Note: the PDK is modified. The flow below ran on IHP SG13G2 with a modified .lib file, in which the cells' delays, pin capacitances and power were randomly rescaled. The results are therefore not those of the original IHP SG13G2. The other PDK files (.lef, .gds, wire RC) are unchanged.

[src/rtl/tick_pkg.sv]
// Shared types and defaults for the multi-channel tick generator.
package tick_pkg;

    localparam int unsigned CNT_W_DEF = 27;

    typedef enum logic {
        ST_IDLE,
        ST_RUN
    } chan_state_t;

    typedef enum logic {
        MD_PERIODIC,
        MD_ONESHOT
    } mode_t;

endpackage

[src/rtl/tick_chan.sv]
// One tick channel: run/idle FSM, period counter, active and shadow period, tick register.
module tick_chan
    import tick_pkg::*;
#(
    parameter int unsigned CNT_W      = CNT_W_DEF,
    parameter int unsigned DEF_PERIOD = 7000000
) (
    input  logic             clk,
    input  logic             rst_n,
    input  logic             start_i,
    input  logic             stop_i,
    input  logic             mode_i,
    input  logic             we_i,
    input  logic [CNT_W-1:0] cfg_period_i,
    output logic             tick_o,
    output logic             busy_o
);

    chan_state_t      state_q, state_d;
    mode_t            mode_q, mode_d;
    logic [CNT_W-1:0] cnt_q, cnt_d;
    logic [CNT_W-1:0] per_q, per_d;
    logic [CNT_W-1:0] shd_q, shd_d;
    logic             tick_q, tick_d;

    always_ff @(posedge clk or negedge rst_n) begin
        if (!rst_n) begin
            state_q <= ST_IDLE;
            mode_q  <= MD_PERIODIC;
            cnt_q   <= '0;
            per_q   <= CNT_W'(DEF_PERIOD);
            shd_q   <= CNT_W'(DEF_PERIOD);
            tick_q  <= 1'b0;
        end else begin
            state_q <= state_d;
            mode_q  <= mode_d;
            cnt_q   <= cnt_d;
            per_q   <= per_d;
            shd_q   <= shd_d;
            tick_q  <= tick_d;
        end
    end

    // Stop beats start; start beats a wrap. A running period only adopts the shadow at its wrap.
    always_comb begin
        state_d = state_q;
        mode_d  = mode_q;
        cnt_d   = cnt_q;
        per_d   = per_q;
        tick_d  = 1'b0;
        shd_d   = we_i ? cfg_period_i : shd_q;

        if (state_q == ST_IDLE && we_i) begin
            per_d = cfg_period_i;
        end

        if (stop_i) begin
            state_d = ST_IDLE;
            cnt_d   = '0;
        end else if (start_i) begin
            state_d = ST_RUN;
            cnt_d   = '0;
            mode_d  = mode_i ? MD_ONESHOT : MD_PERIODIC;
        end else if (state_q == ST_RUN) begin
            if (cnt_q == per_q) begin
                cnt_d  = '0;
                tick_d = 1'b1;
                per_d  = shd_d;
                if (mode_q == MD_ONESHOT) begin
                    state_d = ST_IDLE;
                end
            end else begin
                cnt_d = cnt_q + CNT_W'(1);
            end
        end
    end

    assign tick_o = tick_q;
    assign busy_o = (state_q == ST_RUN);

endmodule

[src/rtl/tick_gen_mc.sv]
// Multi-channel programmable tick generator: NCH independent tick_chan instances
// with a shared period-write port decoded per channel.
module tick_gen_mc
    import tick_pkg::*;
#(
    parameter  int unsigned NCH        = 4,
    parameter  int unsigned CNT_W      = CNT_W_DEF,
    parameter  int unsigned DEF_PERIOD = 7000000,
    localparam int unsigned CH_W       = (NCH > 1) ? $clog2(NCH) : 1
) (
    input  logic             clk,
    input  logic             rst_n,
    input  logic [NCH-1:0]   start,
    input  logic [NCH-1:0]   stop,
    input  logic [NCH-1:0]   mode,
    input  logic             cfg_we,
    input  logic [CH_W-1:0]  cfg_ch,
    input  logic [CNT_W-1:0] cfg_period,
    output logic [NCH-1:0]   tick,
    output logic [NCH-1:0]   busy
);

    for (genvar i = 0; i < NCH; i++) begin : g_ch
        // An out-of-range cfg_ch matches no channel, so the write is dropped.
        logic ch_we;
        assign ch_we = cfg_we && (cfg_ch == CH_W'(i));

        tick_chan #(
            .CNT_W      (CNT_W),
            .DEF_PERIOD (DEF_PERIOD)
        ) u_chan (
            .clk          (clk),
            .rst_n        (rst_n),
            .start_i      (start[i]),
            .stop_i       (stop[i]),
            .mode_i       (mode[i]),
            .we_i         (ch_we),
            .cfg_period_i (cfg_period),
            .tick_o       (tick[i]),
            .busy_o       (busy[i])
        );
    end

endmodule

[config.mk]
export PLATFORM = ihp-sg13g2
export DESIGN_NAME = tick_gen_mc
export DESIGN_NICKNAME = d
export VERILOG_FILES = /design/src/rtl/tick_pkg.sv /design/src/rtl/tick_chan.sv /design/src/rtl/tick_gen_mc.sv
export SDC_FILE = /design/constraint.sdc
export NUM_CORES = 1
export LEC_CHECK = 0
export ABC_AREA = 1
export BUFFER_PORTS_ARGS = -buffer_cell sg13g2_buf_2
export CORE_UTILIZATION = 66
export CTS_CLUSTER_DIAMETER = 30
export DETAILED_ROUTE_END_ITERATION = 7
export LIB_FILES = /design/modified/sg13g2_stdcell_typ_1p20V_25C.lib
export PLACE_DENSITY = 0.87
export SYNTH_ARGS = -nofsm -noshare
export SYNTH_HDL_FRONTEND = slang
export SYNTH_HIERARCHICAL = 1
export SYNTH_SLANG_ARGS = --single-unit
[constraint.sdc]
create_clock -name clk -period 3.9 [get_ports clk]
set_clock_uncertainty 0.2 [all_clocks]
set_input_delay 0.585 -clock clk [delete_from_list [all_inputs] [get_ports clk]]
set_output_delay 0.585 -clock clk [all_outputs]
set_load 0.02 [all_outputs]
[ihp-sg13g2_excerpts/config.mk]
# From ihp-sg13g2/config.mk (excerpt)
# A value set with ?= is a default, which the design's own settings replace.
export DONT_USE_CELLS += \
sg13g2_lgcp_1 \
sg13g2_sighold \
sg13g2_slgcp_1 \
sg13g2_dfrbp_2
export IO_PLACER_V ?= Metal2
export IO_PLACER_H ?= Metal3
export CORE_MARGIN ?= 17.5
export PLACE_DENSITY ?= 0.65
export MIN_ROUTING_LAYER    ?= Metal2
export MAX_ROUTING_LAYER    ?= Metal5
[ihp-sg13g2_excerpts/tech.lef]
# From ihp-sg13g2/lef/sg13g2_tech.lef (excerpt)
LAYER Metal1
  TYPE ROUTING ;
  DIRECTION HORIZONTAL ;
  PITCH 0.42 ;
  WIDTH 0.16 ;
END Metal1
LAYER Metal2
  TYPE ROUTING ;
  DIRECTION VERTICAL ;
  PITCH 0.48 ;
  WIDTH 0.20 ;
END Metal2
LAYER Metal3
  TYPE ROUTING ;
  DIRECTION HORIZONTAL ;
  PITCH 0.42 ;
  WIDTH 0.20 ;
END Metal3
LAYER Metal4
  TYPE ROUTING ;
  DIRECTION VERTICAL ;
  PITCH 0.48 ;
  WIDTH 0.20 ;
END Metal4
LAYER Metal5
  TYPE ROUTING ;
  DIRECTION HORIZONTAL ;
  PITCH 0.42 ;
  WIDTH 0.20 ;
END Metal5
# From ihp-sg13g2/lef/sg13g2_stdcell.lef (excerpt)
SITE CoreSite
  CLASS CORE ;
  SIZE 0.48 BY 3.78 ;
END CoreSite
[ihp-sg13g2_excerpts/setRC.tcl]
# From ihp-sg13g2/setRC.tcl (excerpt)
# Resistance in kohm and capacitance in pF, per um of wire. Final timing uses extracted values instead.
set_layer_rc -layer Metal2 -resistance 2.53519E-03 -capacitance 1.69121E-04
set_layer_rc -layer Metal3 -resistance 1.54329E-03 -capacitance 1.82832E-04
set_layer_rc -layer Metal4 -resistance 6.31424E-04 -capacitance 1.66454E-04
set_layer_rc -layer Metal5 -resistance 6.84051E-04 -capacitance 8.57431E-05
set_wire_rc -signal -resistance 2.07259E-03 -capacitance 1.73072E-04
set_wire_rc -clock -resistance 2.48603E-03 -capacitance 1.44812E-04
[ihp-sg13g2_excerpts/modified/cells.lib]
/* modified .lib (not the original values) */
/* Excerpt of the modified library that the flow read. It holds, for a selection of cell families,
   the type with the most total area after synthesis of run 1. It also covers part of the worst
   setup path after layout of run 1. Delay tables are given for some arcs of that path, cut to the
   rows and columns near its slews and loads. Further tables are examples, with their first few
   index points only. Everything else is left out. */
/* /design/modified/sg13g2_stdcell_typ_1p20V_25C.lib (modified) */
library (sg13g2_stdcell_typ_1p20V_25C) {
  delay_model : table_lookup;
  capacitive_load_unit (1,pf);
  leakage_power_unit : "1pW";
  time_unit : "1ns";
  voltage_unit : "1V";
  nom_voltage : 1.2;
  power_lut_template (POWER_7x7ds1) {
    variable_1 : input_transition_time;
    variable_2 : total_output_net_capacitance;
  }
  lu_table_template (TIMING_DELAY_7x7ds1) {
    variable_1 : input_net_transition;
    variable_2 : total_output_net_capacitance;
  }
  power_lut_template (passive_POWER_7x1ds1) {
    variable_1 : input_transition_time;
  }
  cell (sg13g2_a21oi_1) {
    area : 9.072;
    cell_leakage_power : 182.018;
    pin (Y) {
      direction : "output";
      function : "!((A1*A2)+B1)";
      timing () {
        related_pin : "A1";
        timing_sense : negative_unate;
        timing_type : combinational;
        cell_rise (TIMING_DELAY_7x7ds1) {
          index_1 ("0.0186, 0.0966");
          index_2 ("0.001, 0.0234, 0.039");
          values ( \
            "0.0722417, 0.275203, 0.413853", \
            "0.111878, 0.325189, 0.464493" \
          );
        }
      }
      internal_power () {
        related_pin : "B1";
        rise_power (POWER_7x7ds1) {
          index_1 ("0.0186, 0.0966");
          index_2 ("0.001, 0.0234, 0.039");
          values ( \
            "0.00178587, 0.00214219, 0.00210932", \
            "0.00173854, 0.00194401, 0.00198226" \
          );
        }
      }
    }
    pin (A1) {
      direction : "input";
      capacitance : 0.00394824;
    }
    pin (A2) {
      direction : "input";
      capacitance : 0.00399483;
    }
    pin (B1) {
      direction : "input";
      capacitance : 0.00377056;
    }
  }
  cell (sg13g2_and3_1) {
    area : 12.7008;
    cell_leakage_power : 126.129;
    pin (X) {
      direction : "output";
      function : "(A*B*C)";
      timing () {
        related_pin : "A";
        timing_sense : positive_unate;
        timing_type : combinational;
        cell_rise (TIMING_DELAY_7x7ds1) {
          index_1 ("0.0186, 0.0966");
          index_2 ("0.001, 0.0234, 0.039");
          values ( \
            "0.0863044, 0.158888, 0.201092", \
            "0.116832, 0.189905, 0.232386" \
          );
        }
      }
    }
    pin (A) {
      direction : "input";
      capacitance : 0.00268786;
    }
    pin (B) {
      direction : "input";
      capacitance : 0.00266527;
    }
    pin (C) {
      direction : "input";
      capacitance : 0.00267383;
    }
  }
  cell (sg13g2_buf_1) {
    area : 7.2576;
    cell_leakage_power : 173.198;
    pin (X) {
      direction : "output";
      function : "A";
      timing () {
        related_pin : "A";
        timing_sense : positive_unate;
        timing_type : combinational;
        cell_rise (TIMING_DELAY_7x7ds1) {
          index_1 ("0.0186, 0.0966, 0.174");
          index_2 ("0.001, 0.0234, 0.039");
          values ( \
            "0.056659, 0.131459, 0.181136", \
            "0.0945907, 0.17012, 0.219877", \
            "0.118318, 0.194688, 0.244351" \
          );
        }
      }
    }
    pin (A) {
      direction : "input";
      capacitance : 0.00296504;
    }
  }
  cell (sg13g2_dfrbpq_1) {
    area : 48.9888;
    cell_leakage_power : 454.359;
    pin (Q) {
      direction : "output";
      function : "IQ";
      timing () {
        related_pin : "CLK";
        timing_sense : non_unate;
        timing_type : rising_edge;
        cell_rise (TIMING_DELAY_7x7ds1) {
          index_1 ("0.0186, 0.0966");
          index_2 ("0.0234, 0.039");
          values ( \
            "0.188323, 0.225141", \
            "0.220747, 0.257664" \
          );
        }
      }
    }
    pin (CLK) {
      direction : "input";
      capacitance : 0.00312974;
      internal_power () {
        rise_power (passive_POWER_7x1ds1) {
          index_1 ("0.0186, 0.0966");
          values ( \
            "0.0109363, 0.0105539" \
          );
        }
      }
    }
    pin (D) {
      direction : "input";
      capacitance : 0.00160417;
    }
    pin (RESET_B) {
      direction : "input";
      capacitance : 0.00574793;
    }
    ff (IQ,IQN) {
      clear : "RESET_B'";
      clocked_on : "CLK";
      next_state : "D";
    }
  }
  cell (sg13g2_inv_1) {
    area : 5.4432;
    cell_leakage_power : 91.9847;
    pin (Y) {
      direction : "output";
      function : "!(A)";
      timing () {
        related_pin : "A";
        timing_sense : negative_unate;
        timing_type : combinational;
        cell_rise (TIMING_DELAY_7x7ds1) {
          index_1 ("0.0186, 0.0966, 0.174");
          index_2 ("0.001, 0.0234, 0.039");
          values ( \
            "0.0199478, 0.08235, 0.124293", \
            "0.0386384, 0.123558, 0.167172", \
            "0.0479755, 0.156199, 0.2049" \
          );
        }
      }
    }
    pin (A) {
      direction : "input";
      capacitance : 0.00395708;
    }
  }
  cell (sg13g2_mux2_1) {
    area : 18.144;
    cell_leakage_power : 384.289;
    pin (X) {
      direction : "output";
      function : "(!S*A0)+(S*A1)";
      timing () {
        related_pin : "A0";
        timing_sense : positive_unate;
        timing_type : combinational;
        cell_rise (TIMING_DELAY_7x7ds1) {
          index_1 ("0.0186, 0.0966");
          index_2 ("0.001, 0.0234");
          values ( \
            "0.100314, 0.189982", \
            "0.145406, 0.235497" \
          );
        }
      }
    }
    pin (A0) {
      direction : "input";
      capacitance : 0.00308641;
    }
    pin (A1) {
      direction : "input";
      capacitance : 0.00320192;
    }
    pin (S) {
      direction : "input";
      capacitance : 0.00560584;
    }
  }
  cell (sg13g2_nand2_1) {
    area : 7.2576;
    cell_leakage_power : 112.931;
    pin (Y) {
      direction : "output";
      function : "!(A*B)";
    }
    pin (A) {
      direction : "input";
      capacitance : 0.00305909;
    }
    pin (B) {
      direction : "input";
      capacitance : 0.00315681;
    }
  }
  cell (sg13g2_nand2_2) {
    area : 10.8864;
    pin (Y) {
      direction : "output";
      function : "!(A*B)";
      timing () {
        related_pin : "A";
        timing_sense : negative_unate;
        timing_type : combinational;
        cell_fall (TIMING_DELAY_7x7ds1) {
          index_1 ("0.0966, 0.174");
          index_2 ("0.001, 0.0468");
          values ( \
            "0.0695898, 0.242936", \
            "0.0864569, 0.294355" \
          );
        }
      }
    }
    pin (A) {
      direction : "input";
      capacitance : 0.00592712;
    }
    pin (B) {
      direction : "input";
      capacitance : 0.00605592;
    }
  }
  cell (sg13g2_nor2_1) {
    area : 7.2576;
    cell_leakage_power : 72.1434;
    pin (Y) {
      direction : "output";
      function : "!(A+B)";
      internal_power () {
        related_pin : "B";
        rise_power (POWER_7x7ds1) {
          index_1 ("0.0186, 0.0966");
          index_2 ("0.001, 0.0234");
          values ( \
            "0.00206115, 0.00244667", \
            "0.00198418, 0.00221294" \
          );
        }
      }
    }
    pin (A) {
      direction : "input";
      capacitance : 0.00331434;
    }
    pin (B) {
      direction : "input";
      capacitance : 0.00318178;
    }
  }
  cell (sg13g2_nor4_2) {
    area : 21.7728;
    pin (Y) {
      direction : "output";
      function : "!(A+B+C+D)";
      timing () {
        related_pin : "D";
        timing_sense : negative_unate;
        timing_type : combinational;
        cell_rise (TIMING_DELAY_7x7ds1) {
          index_1 ("0.0966, 0.174, 0.3294, 0.6408");
          index_2 ("0.001, 0.0468");
          values ( \
            "0.0917294, 0.387463", \
            "0.110675, 0.416406", \
            "0.137174, 0.477413", \
            "0.176067, 0.586487" \
          );
        }
      }
    }
    pin (A) {
      direction : "input";
      capacitance : 0.00627718;
    }
    pin (B) {
      direction : "input";
      capacitance : 0.0062317;
    }
    pin (C) {
      direction : "input";
      capacitance : 0.00618255;
    }
    pin (D) {
      direction : "input";
      capacitance : 0.00603203;
    }
  }
  cell (sg13g2_o21ai_1) {
    area : 9.072;
    cell_leakage_power : 167.165;
    pin (Y) {
      direction : "output";
      function : "!((A1+A2)*B1)";
      timing () {
        related_pin : "A1";
        timing_sense : negative_unate;
        timing_type : combinational;
        cell_rise (TIMING_DELAY_7x7ds1) {
          index_1 ("0.0186, 0.0966");
          index_2 ("0.001, 0.0234, 0.039");
          values ( \
            "0.103604, 0.346622, 0.513025", \
            "0.14779, 0.39685, 0.563692" \
          );
        }
      }
    }
    pin (A1) {
      direction : "input";
      capacitance : 0.00498989;
    }
    pin (A2) {
      direction : "input";
      capacitance : 0.00494409;
    }
    pin (B1) {
      direction : "input";
      capacitance : 0.00475025;
    }
  }
  cell (sg13g2_or4_1) {
    area : 14.5152;
    cell_leakage_power : 181.199;
    pin (X) {
      direction : "output";
      function : "(A+B+C+D)";
      timing () {
        related_pin : "A";
        timing_sense : positive_unate;
        timing_type : combinational;
        cell_rise (TIMING_DELAY_7x7ds1) {
          index_1 ("0.0186, 0.0966, 0.174");
          index_2 ("0.001, 0.0234, 0.039");
          values ( \
            "0.0898415, 0.182464, 0.24123", \
            "0.147138, 0.239557, 0.298343", \
            "0.186731, 0.280792, 0.339364" \
          );
        }
      }
    }
    pin (A) {
      direction : "input";
      capacitance : 0.00370063;
    }
    pin (B) {
      direction : "input";
      capacitance : 0.00357092;
    }
    pin (C) {
      direction : "input";
      capacitance : 0.00352408;
    }
    pin (D) {
      direction : "input";
      capacitance : 0.00340667;
    }
  }
  cell (sg13g2_xnor2_1) {
    area : 14.5152;
    cell_leakage_power : 204.505;
    pin (Y) {
      direction : "output";
      function : "!(A^B)";
      timing () {
        related_pin : "A";
        timing_sense : non_unate;
        timing_type : combinational;
        cell_rise (TIMING_DELAY_7x7ds1) {
          index_1 ("0.0186, 0.0966, 0.174");
          index_2 ("0.001, 0.0234");
          values ( \
            "0.0467806, 0.160317", \
            "0.0704665, 0.187981", \
            "0.0851806, 0.211876" \
          );
        }
      }
    }
    pin (A) {
      direction : "input";
      capacitance : 0.00646506;
    }
    pin (B) {
      direction : "input";
      capacitance : 0.00585156;
    }
  }
}
(results with the modified .lib)
Word level (Yosys, flattened, before mapping)
Cells that the tools add are included.
W data, S select, Z words.
{ "classes": {"add_sub_neg": 4, "multipliers": 0, "div": 0, "order_cmp": 0, "eq_ne": 7, "shifts": 0, "muxes": 80, "n_bitwise": 8, "n_reduce_logical": 17} }
{ "op_table": {"columns": ["op", "n"], "rows": [
  ["$mux W27", 40],
  ["$add A27 B1 Y27 const B", 4],
  ["$eq A27 B27 Y1", 4],
  ["$mux W1", 40],
  ["$reduce_bool A3 Y1", 4],
  ["$logic_and A1 B1 Y1", 8],
  ["$not A1 Y1", 8],
  ["$reduce_and A2 Y1", 4],
  ["$eq A2 B2 Y1 const B", 2],
  ["$eq A2 B1 Y1 const B", 1],
  ["$logic_not A2 Y1", 1]
]} }
{ "word_totals": {"ff_bits": 336, "latchBits": 0, "ramBits": 0, "romBits": 0, "input_bits": 44, "output_inout_bits": 8, "word_cells": 140, "memories": 0} }

Depth between registers and ports, before layout
Gate-level depths: netlist of run 1.
{ "depth": {"word_depth": 8, "ltp_mapped": 14} }

Hierarchy
Netlist of run 1, hierarchy kept.
{ "by_module_without_submodules": {"columns": ["mod", "instances", "cells_each", "area_each_um2"], "rows": [
  ["tick_chan at g_ch[1].u_chan ...", 2, 525, 7807.3],
  ["tick_chan at g_ch[3].u_chan", 1, 519, 7728.7],
  ["tick_chan at g_ch[0].u_chan", 1, 501, 7649.5],
  ["tick_gen_mc", 1, 7, 83.5]
]} }

Least setup slack after synthesis of run 1
OpenSTA, ideal clock, no wires.
{ "synth_path": {"path_kind": "flip-flop to flip-flop", "startpoint": "reg g_ch[3].u_chan.cnt_q[0]", "endpoint": "reg g_ch[3].u_chan.cnt_q[19]", "setup_ns": 0.100, "t_arrival_ns": 2.170, "required_time_ns": 3.600, "slack_ns": 1.430, "stages_incl_launch_ff": 15, "n_path_buf": 1, "period_less_slack_ns": 2.470, "path_cell_list": "dfrbpq_1 -> nand2_2 -> nor4_2 -> nand3_1 -> nor4_2 -> nand3_1 -> nor4_2 -> nand3_1 -> buf_4 -> nor2_2 -> nand2_2 -> inv_1 -> nor3_1 -> nor2b_1 -> inv_1"} }
{ "synth_between": {"elab_chain_len": 5} }
{ "synth_rtl": {"columns": ["element", "line_no", "source"], "rows": [
  ["start, declared", "tick_chan.sv:21", "logic [CNT_W-1:0] cnt_q, cnt_d;"],
  ["start signal, assigned", "tick_chan.sv:37", "cnt_q <= cnt_d;"],
  ["$add A27 B1 Y27 or $eq A27 B27 Y1 (tied branches)", "tick_chan.sv:73, tick_chan.sv:65", null],
  ["$mux W27 *", "tick_chan.sv:65", "if (cnt_q == per_q) begin"],
  ["$mux W27 *", "tick_chan.sv:64", "end else if (state_q == ST_RUN) begin"],
  ["$mux W27 *", "tick_chan.sv:60", "end else if (start_i) begin"],
  ["$mux W27 *", "tick_chan.sv:57", "if (stop_i) begin"]
]} }
Mark *: on every way between the ends. The rest lies on a longest branch, timed or not. The select of a mux whose other input is x is not followed.
A chain may end at the register's enable or synchronous reset.

Worst setup path in the final report of run 1
{ "layout_path": {"startpoint": "reg g_ch[3].u_chan.cnt_q[0]", "endpoint": "reg g_ch[3].u_chan.cnt_q[21]"} }
Same word-level chain as after synthesis.

The excerpt's cells in the synthesized netlist of run 1
{ "synth_cells_by_type": {"columns": ["lib_cell", "n", "area_um2"], "rows": [
  ["dfrbpq_1", 336, 16460.2],
  ["nor2_1", 580, 4209.4],
  ["a21oi_1", 251, 2277.1],
  ["inv_1", 251, 1366.2],
  ["xnor2_1", 57, 827.4],
  ["nand2_1", 76, 551.6],
  ["buf_1", 73, 529.8],
  ["nor4_2", 16, 348.4],
  ["nand2_2", 9, 98.0],
  ["and3_1", 4, 50.8],
  ["o21ai_1", 5, 45.4],
  ["mux2_1", 2, 36.3],
  ["or4_1", 1, 14.5],
  ["types not in the excerpt (17)", 416, 4261.2],
  ["total", 2077, 31076.2]
]} }

Worst setup path after layout of run 1, arc by arc
Extracted parasitics: loads include the wires, and delays are computed at the effective capacitance, not at the whole load.
{ "layout_path_start": {"path_kind": "flip-flop to flip-flop", "launch_clock_arrival_ns": 0.5360} }
{ "layout_path_arcs": {"columns": ["lib_cell", "arc", "edges", "wire_delay_in_ns", "input_slew_ns", "load_pF", "arc_delay_ns", "t_out_ns"], "rows": [
  ["dfrbpq_1", "CLK -> Q", "rise -> rise", 0.0000, 0.0248, 0.0337, 0.2151, 0.7511],
  ["nand2_2", "A -> Y", "rise -> fall", 0.0002, 0.1207, 0.0243, 0.1684, 0.9197],
  ["nor4_2", "D -> Y", "fall -> rise", 0.0004, 0.1386, 0.0149, 0.1934, 1.1135],
  ["nand3_1", "A -> Y", "rise -> fall", 0.0001, 0.1996, 0.0282, 0.4171, 1.5306],
  ["nor4_2", "D -> Y", "fall -> rise", 0.0003, 0.3754, 0.0184, 0.2759, 1.8068],
  ["nand3_1", "A -> Y", "rise -> fall", 0.0004, 0.2582, 0.0185, 0.3477, 2.1548],
  ["nor4_2", "D -> Y", "fall -> rise", 0.0002, 0.2946, 0.0205, 0.2724, 2.4274],
  ["nand3_1", "A -> Y", "rise -> fall", 0.0003, 0.2635, 0.0444, 0.5999, 3.0276],
  ["nor2_1", "B -> Y", "fall -> rise", 0.0009, 0.5640, 0.0141, 0.2694, 3.2979],
  ["nor2_1", "B -> Y", "rise -> fall", 0.0003, 0.2363, 0.0040, 0.0799, 3.3780],
  ["nor3_1", "C -> Y", "fall -> rise", 0.0000, 0.0582, 0.0039, 0.0995, 3.4775],
  ["nor2_1", "B -> Y", "rise -> fall", 0.0000, 0.1312, 0.0060, 0.0717, 3.5492],
  ["inv_1", "A -> Y", "fall -> rise", 0.0001, 0.0477, 0.0018, 0.0294, 3.5787]
]} }
{ "layout_capture": {"t_arrival_ns": 3.5787, "required_time_ns": 4.1434, "slack_ns": 0.5648} }

(results with the modified .lib)
==> impl_metrics.toml, run 1 <==
[status]
status = "finished with violations"
violations = "max-fanout violations"

[routing]
drc = 0
wl_um = 74000
via_per_inst = 6.97
vias = 16630
wire_per_inst_um = 31.0
ant_nets = 0
first_iter_violations = 1512
drtPass1Iterations = 5

[cts]
numClockSinks = 336
cts_resized = 0
path_clk_slew_ns = 0.03
numCtsBuffers = 100
htree_levels = 4
worstSkewPairLatency_ns = 0.54
post-cts-setup-buffers = 0
clk_path_buf_depth = 3
cts_root_buf = "buf_8"
cts_tree = "done"

[setup_path]
slowest_stage = "nand3_1"
startpoint_type = "flip-flop"
crit_required_ns = 4.14
endpoint_kind = "flip-flop"
worstRegToRegCells = 12
slowest_delay_ns = 0.60
worstPathArrival_ns = 3.58
path_buf_inv = 1
cpLargestDelayFamily = "simple AND/OR/NAND/NOR gates"
path_cells = "nand2_2 > nor4_2 > nand3_1 > nor4_2 > nand3_1 > nor4_2 > nand3_1 > nor2_1 > nor2_1 > nor3_1 > nor2_1 > inv_1"
crit_type = "reg2reg"
worstReg2RegEnd = "g_ch[3].u_chan/cnt_q[21]"
critical_path_depth = 12
r2r_setup_slack_ns = 0.56
r2r-start = "g_ch[3].u_chan/cnt_q[0]"
cp_max_fo = 6
crit_end = "g_ch[3].u_chan/cnt_q[21]"
crit_start = "g_ch[3].u_chan/cnt_q[0]"

[global_routing]
grt_pass1_wl_um = 114000
grt_use_total_pct = 15.5
grt_max_degree = 17
grt_pass1_vias = 15713
grt_overflow = 0
antenna_found_initial = 0

[worst_hold_path]
worstHoldPathType = "in2reg"

[placed_design]
dp.cells = 2210
dp_hpwl_um = 43900
place_area_um2 = 32100
place.port_buffers = 51
place_congestion = 0.502

[die]
start_util_pct = 66.6
die_h_um = 252
ios = 52
core-area_um2 = 46600
tapCellCount = 0
row_count = 57
die_w_um = 252
die_area_um2 = 63500

[sta]
slew-limit-headroom_pct = 77.5
final_max_slew_viol_count = 0
rsz0062_at_grt = "no"
timing.setup.tns_ns = 0
hold_viol_final = 0
finalSetupViolations = 0
drv_fanout = 1
fin_crit_ns = 3.34
timing.final.crit_share_pct = 85.5
fmax_ghz = 0.300
tightestPinTransition_ns = 0.564

[cells_and_area]
area_growth_pct = 22.8
final_nets = 2357
fillers = 1447
stdcell_count = 2385
utilization_pct = 81.8
n_antenna_cell = 0
drive_gt1_share_pct = 11.5
stdcell_area_um2 = 38200

[logic_synthesis]
synthTopCellsByArea = "dfrbpq_1 (53%), nor2_1 (14%), a21oi_1 (7.3%), nor3_1 (5.1%), inv_1 (4.4%)"
yosysWarnings = 7
synthesis.nets = 2121
synth_cell_types = 30
avgSynthCellArea_um2 = 15.0
synth_commonest_cells = "nor2_1 (580), dfrbpq_1 (336), a21oi_1 (251), inv_1 (251), nor3_1 (175)"
yosysTopAreaCellShare_pct = 53.0
ys.flop_type = "dfrbpq_1"
syn_inst = 2077
synthesis.area_um2 = 31100
synth_area_leader_cell = "dfrbpq_1"
ys_seq_area_share_pct = 53.0
yosysMostFrequentCell = "nor2_1"
synth_seq_cells = 336

[power]
leakagePower_nw = 1030
ir_worst_vdd_mv = 4.08
power_density_nw_per_um2 = 357
fin_total_pwr_w = 0.0136

[run]
maxCapViolations = 0
stage by stage:
stage	hold WS [ns]	worst slack (ns)
floorplan	0.0706	1.43
global placement	0.0839	0.859
detailed placement	0.104	0.698
CTS	0.00633	0.644
global route	0.0161	0.349
finish	0.0529	0.565
power breakdown:
part	internal, W	switching (W)
clock network	0.00544	0.00197
registers	0.00512	0.000204
logic	0.000317	0.000580
total	0.0109	0.00276
placed cells by master, fill, tap and decap left out:
cell             n
buf_16         114
buf_1          156
xor2_1          42
nor3_1         175
nand2_2          9
inv_2           15
nor2b_2          1
nand2b_1        10
o21ai_1          5
nor2_2           2
nor4_1          20
buf_4            1
inv_4            6
a21oi_1        251
and3_1           4
dlygate4sd3_1    1
dfrbpq_1       336
buf_8           23
nand3_1         21
nor2_1         580
or4_1            1
or3_1            1
buf_2           70
nor2b_1         81
and2_1           4
mux2_1           2
nand2_1         76
nand4_1         14
nor3_2          18
and4_1           1
a22oi_1         21
inv_1          251
nor4_2          16
xnor2_1         57
cells by family after synthesis:
group                  after synthesis  share of synthesized area, %
multiplexers                         2                         0.117
AND/OR/NAND/NOR                   1034                          27.8
flip-flops                         336                          53.0
AO/OA/AOI/OAI                      277                          8.21
buffers and inverters              329                          6.29
XOR/XNOR                            99                          4.62
metal layers:
metal,wire (um),up-vias,GRT usage (%)
Metal5,165,-,0
Metal4,9300,34,3.07
Metal3,28300,1335,20.8
Metal2,36300,7770,40.3
Metal1,-,7491,-
state kept, by name (all words and copies together) (netlist names):
register / cells
g_ch.u_chan/cnt_q: 108
g_ch.u_chan/tick_o: 4
g_ch.u_chan/shd_q: 108
g_ch.u_chan/mode_q: 4
g_ch.u_chan/busy_o: 4
g_ch.u_chan/per_q: 108
final cells by class:
type                       instances  area, um2  area share [%]
sequential                       336      16500            43.1
multi-input combinational       1412      12700            33.2
clock buffer                     154       5870            15.4
timing repair buffer             211       1640            4.31
inverter                         252       1380            3.61
clock inverter                    20        163           0.428
worst min-delay path by stage:
stage	from	to	slack, ns	cells after the start
final	mode[3]	g_ch[3].u_chan/mode_q	0.05	3
after global routing	mode[3]	g_ch[3].u_chan/mode_q	0.02	3
after CTS	mode[2]	g_ch[2].u_chan/mode_q	0.006	2
after detailed placement	g_ch[1].u_chan/shd_q[1]	g_ch[1].u_chan/shd_q[1]	0.10	2
after global placement	g_ch[3].u_chan/cnt_q[23]	g_ch[3].u_chan/cnt_q[23]	0.08	2
after floorplan	g_ch[3].u_chan/cnt_q[23]	g_ch[3].u_chan/cnt_q[23]	0.07	2
timing repair:
| item | CTS | global route |
|---|---|---|
| hold endpoints to repair | 0 | 1 |
| setup endpoints to repair | 0 | 0 |
| hold buffers | 0 | 1 |
worst register-to-register path: cells and delay by family (launching register included):
family	cells	stage delay, ns
flops	1	0.22
buf+inv	1	0.03
simple gates	11	2.80
No activity file was read; power rests on OpenSTA's default activity.
==> inputs of run 2 (changes only) <==
--- a/config.mk
+++ b/config.mk
@@ -10,6 +10,7 @@
 export CORE_UTILIZATION = 66
 export CTS_CLUSTER_DIAMETER = 30
 export DETAILED_ROUTE_END_ITERATION = 7
+export HOLD_SLACK_MARGIN = 0.08
 export LIB_FILES = /design/modified/sg13g2_stdcell_typ_1p20V_25C.lib
 export PLACE_DENSITY = 0.87
 export SYNTH_ARGS = -nofsm -noshare
(results with the modified .lib)
==> run 2 against run 1 <==
The run still ends with max-fanout violations unresolved. Via count rose by 0.19%. Hold slack better by 0.054 ns. Worst setup slack better by 0.00055 ns. Fmax is essentially flat. Critical endpoint unchanged.
==> impl_metrics.toml, run 2 (synthesis gave the netlist of run 1 again) <==
[cts]
worstSkewPairLatency_ns = 0.54
numClockSinks = 336
holdBufCountCts = 5
post-cts-setup-buffers = 0
cts_root_buf = "buf_8"
cts_resized = 0
clk_path_buf_depth = 3
numCtsBuffers = 100
htree_levels = 4
path_clk_slew_ns = 0.02
cts_tree = "done"

[routing]
ant_nets = 0
wl_um = 74000
wire_per_inst_um = 31.0
drtPass1Iterations = 7
drc = 0
first_iter_violations = 1430
via_per_inst = 6.97
vias = 16662

[setup_path]
worstReg2RegEnd = "g_ch[3].u_chan/cnt_q[21]"
worstPathArrival_ns = 3.58
cp_max_fo = 6
endpoint_kind = "flip-flop"
cpLargestDelayFamily = "simple AND/OR/NAND/NOR gates"
slowest_stage = "nand3_1"
path_cells = "nand2_2 > nor4_2 > nand3_1 > nor4_2 > nand3_1 > nor4_2 > nand3_1 > nor2_1 > nor2_1 > nor3_1 > nor2_1 > inv_1"
slowest_delay_ns = 0.60
worstRegToRegCells = 12
crit_required_ns = 4.14
crit_type = "reg2reg"
r2r-start = "g_ch[3].u_chan/cnt_q[0]"
path_buf_inv = 1
startpoint_type = "flip-flop"
r2r_setup_slack_ns = 0.57

[cells_and_area]
final_common_cell = "nor2_1"
final_cell_mix = "nor2_1 (580), dfrbpq_1 (336), inv_1 (251), a21oi_1 (251), nor3_1 (175)"
fillers = 1442
n_antenna_cell = 0
stdcell_area_um2 = 38200
final_nets = 2361
stdcell_count = 2389
reg_top3 = "g_ch.u_chan/cnt_q x108, g_ch.u_chan/per_q x108, g_ch.u_chan/shd_q x108"
area_growth_pct = 23.0
drive_gt1_share_pct = 11.5

[worst_hold_path]
whs_endpoint = "g_ch[1].u_chan/cnt_q[20]"
hp-start = "g_ch[1].u_chan/cnt_q[20]"
whs_path_depth = 2
worstHoldPathType = "reg2reg"

[placed_design]
place_area_um2 = 32100
place.port_buffers = 51
dp.cells = 2210
place_congestion = 0.502
dp_hpwl_um = 43900

[global_routing]
grt_max_degree = 17
antenna_found_initial = 0
grt_pass1_wl_um = 114000
grt_overflow = 0
grt_use_total_pct = 15.5
grt_pass1_vias = 15722

[sta]
fmax_ghz = 0.300
fin_crit_ns = 3.33
hold_slack_ns = 0.106
slew-limit-headroom_pct = 77.5
final_max_slew_viol_count = 0
timing.final.crit_share_pct = 85.5
finalSetupViolations = 0
rsz0062_at_grt = "no"
hold_viol_final = 0
drv_fanout = 1
timing.setup.tns_ns = 0
tightestPinTransition_ns = 0.564

[power]
power_density_nw_per_um2 = 357
fin_total_pwr_w = 0.0136
leakagePower_nw = 1020
ir_worst_vdd_mv = 4.08

[die]
tapCellCount = 0
ios = 52
die_h_um = 252
start_util_pct = 66.6
core-area_um2 = 46600
die_w_um = 252
row_count = 57
die_area_um2 = 63500

[status]
status = "finished with violations"
violations = "max-fanout violations"

[run]
maxCapViolations = 0
-- run 2: cell types whose count changed in the layout (fill, tap and decap cells not counted) --
| cell | change |
|---|---|
| dlygate4sd3_1 | +4 |
-- run 2: worst min-delay path, stage by stage (launching register included) --
cell and delay (ns):
dfrbpq_1 0.16, nor2_1 0.07, nor2_1 0.04
-- run 2: through the flow --
stage	setup WS, ns	util (%)
after global routing	0.349	82.0
after detailed placement	0.698	68.9
after global placement	0.859	68.9
final	0.565	82.0
after CTS	0.644	82.0
after floorplan	1.43	-
-- run 2: how the worst max path moves through the flow --
stage / start / endpoint / slack (ns) / depth (start not counted)
3_5_place_dp: g_ch[3].u_chan/cnt_q[0] / g_ch[3].u_chan/cnt_q[24] / 0.70 / 12
2_1_floorplan: g_ch[3].u_chan/cnt_q[0] / g_ch[3].u_chan/cnt_q[19] / 1.43 / 14
6_report: g_ch[3].u_chan/cnt_q[0] / g_ch[3].u_chan/cnt_q[21] / 0.57 / 12
5_1_grt: g_ch[3].u_chan/cnt_q[0] / g_ch[3].u_chan/cnt_q[21] / 0.35 / 12
3_3_place_gp: g_ch[3].u_chan/cnt_q[0] / g_ch[3].u_chan/cnt_q[19] / 0.86 / 13
4_1_cts: g_ch[3].u_chan/cnt_q[0] / g_ch[3].u_chan/cnt_q[21] / 0.64 / 12
-- run 2: routing by layer --
| layer | GRT usage, % | share of wire, % | vias to the layer above | routed length, um |
|---|---|---|---|---|
| Metal5 | 0 | 0.17 | - | 127 |
| Metal1 | - | - | 7500 | - |
| Metal3 | 20.8 | 38 | 1354 | 28400 |
| Metal4 | 3.07 | 13 | 25 | 9310 |
| Metal2 | 40.4 | 49 | 7783 | 36200 |
-- run 2: layout make-up --
class | count | area, um2 | share of cell area [%]
Clock buffer | 154 | 5870 | 15.3
Clock inverter | 20 | 163 | 0.427
Inverter | 252 | 1380 | 3.60
Multi-Input combinational cell | 1412 | 12700 | 33.1
Sequential cell | 336 | 16500 | 43.0
Timing Repair Buffer | 215 | 1710 | 4.47
-- run 2: report_power, final --
part           switching, W  internal [W]  total (W)
clock network       0.00197       0.00544    0.00741
logic              0.000580      0.000320   0.000901
registers          0.000202       0.00512    0.00532
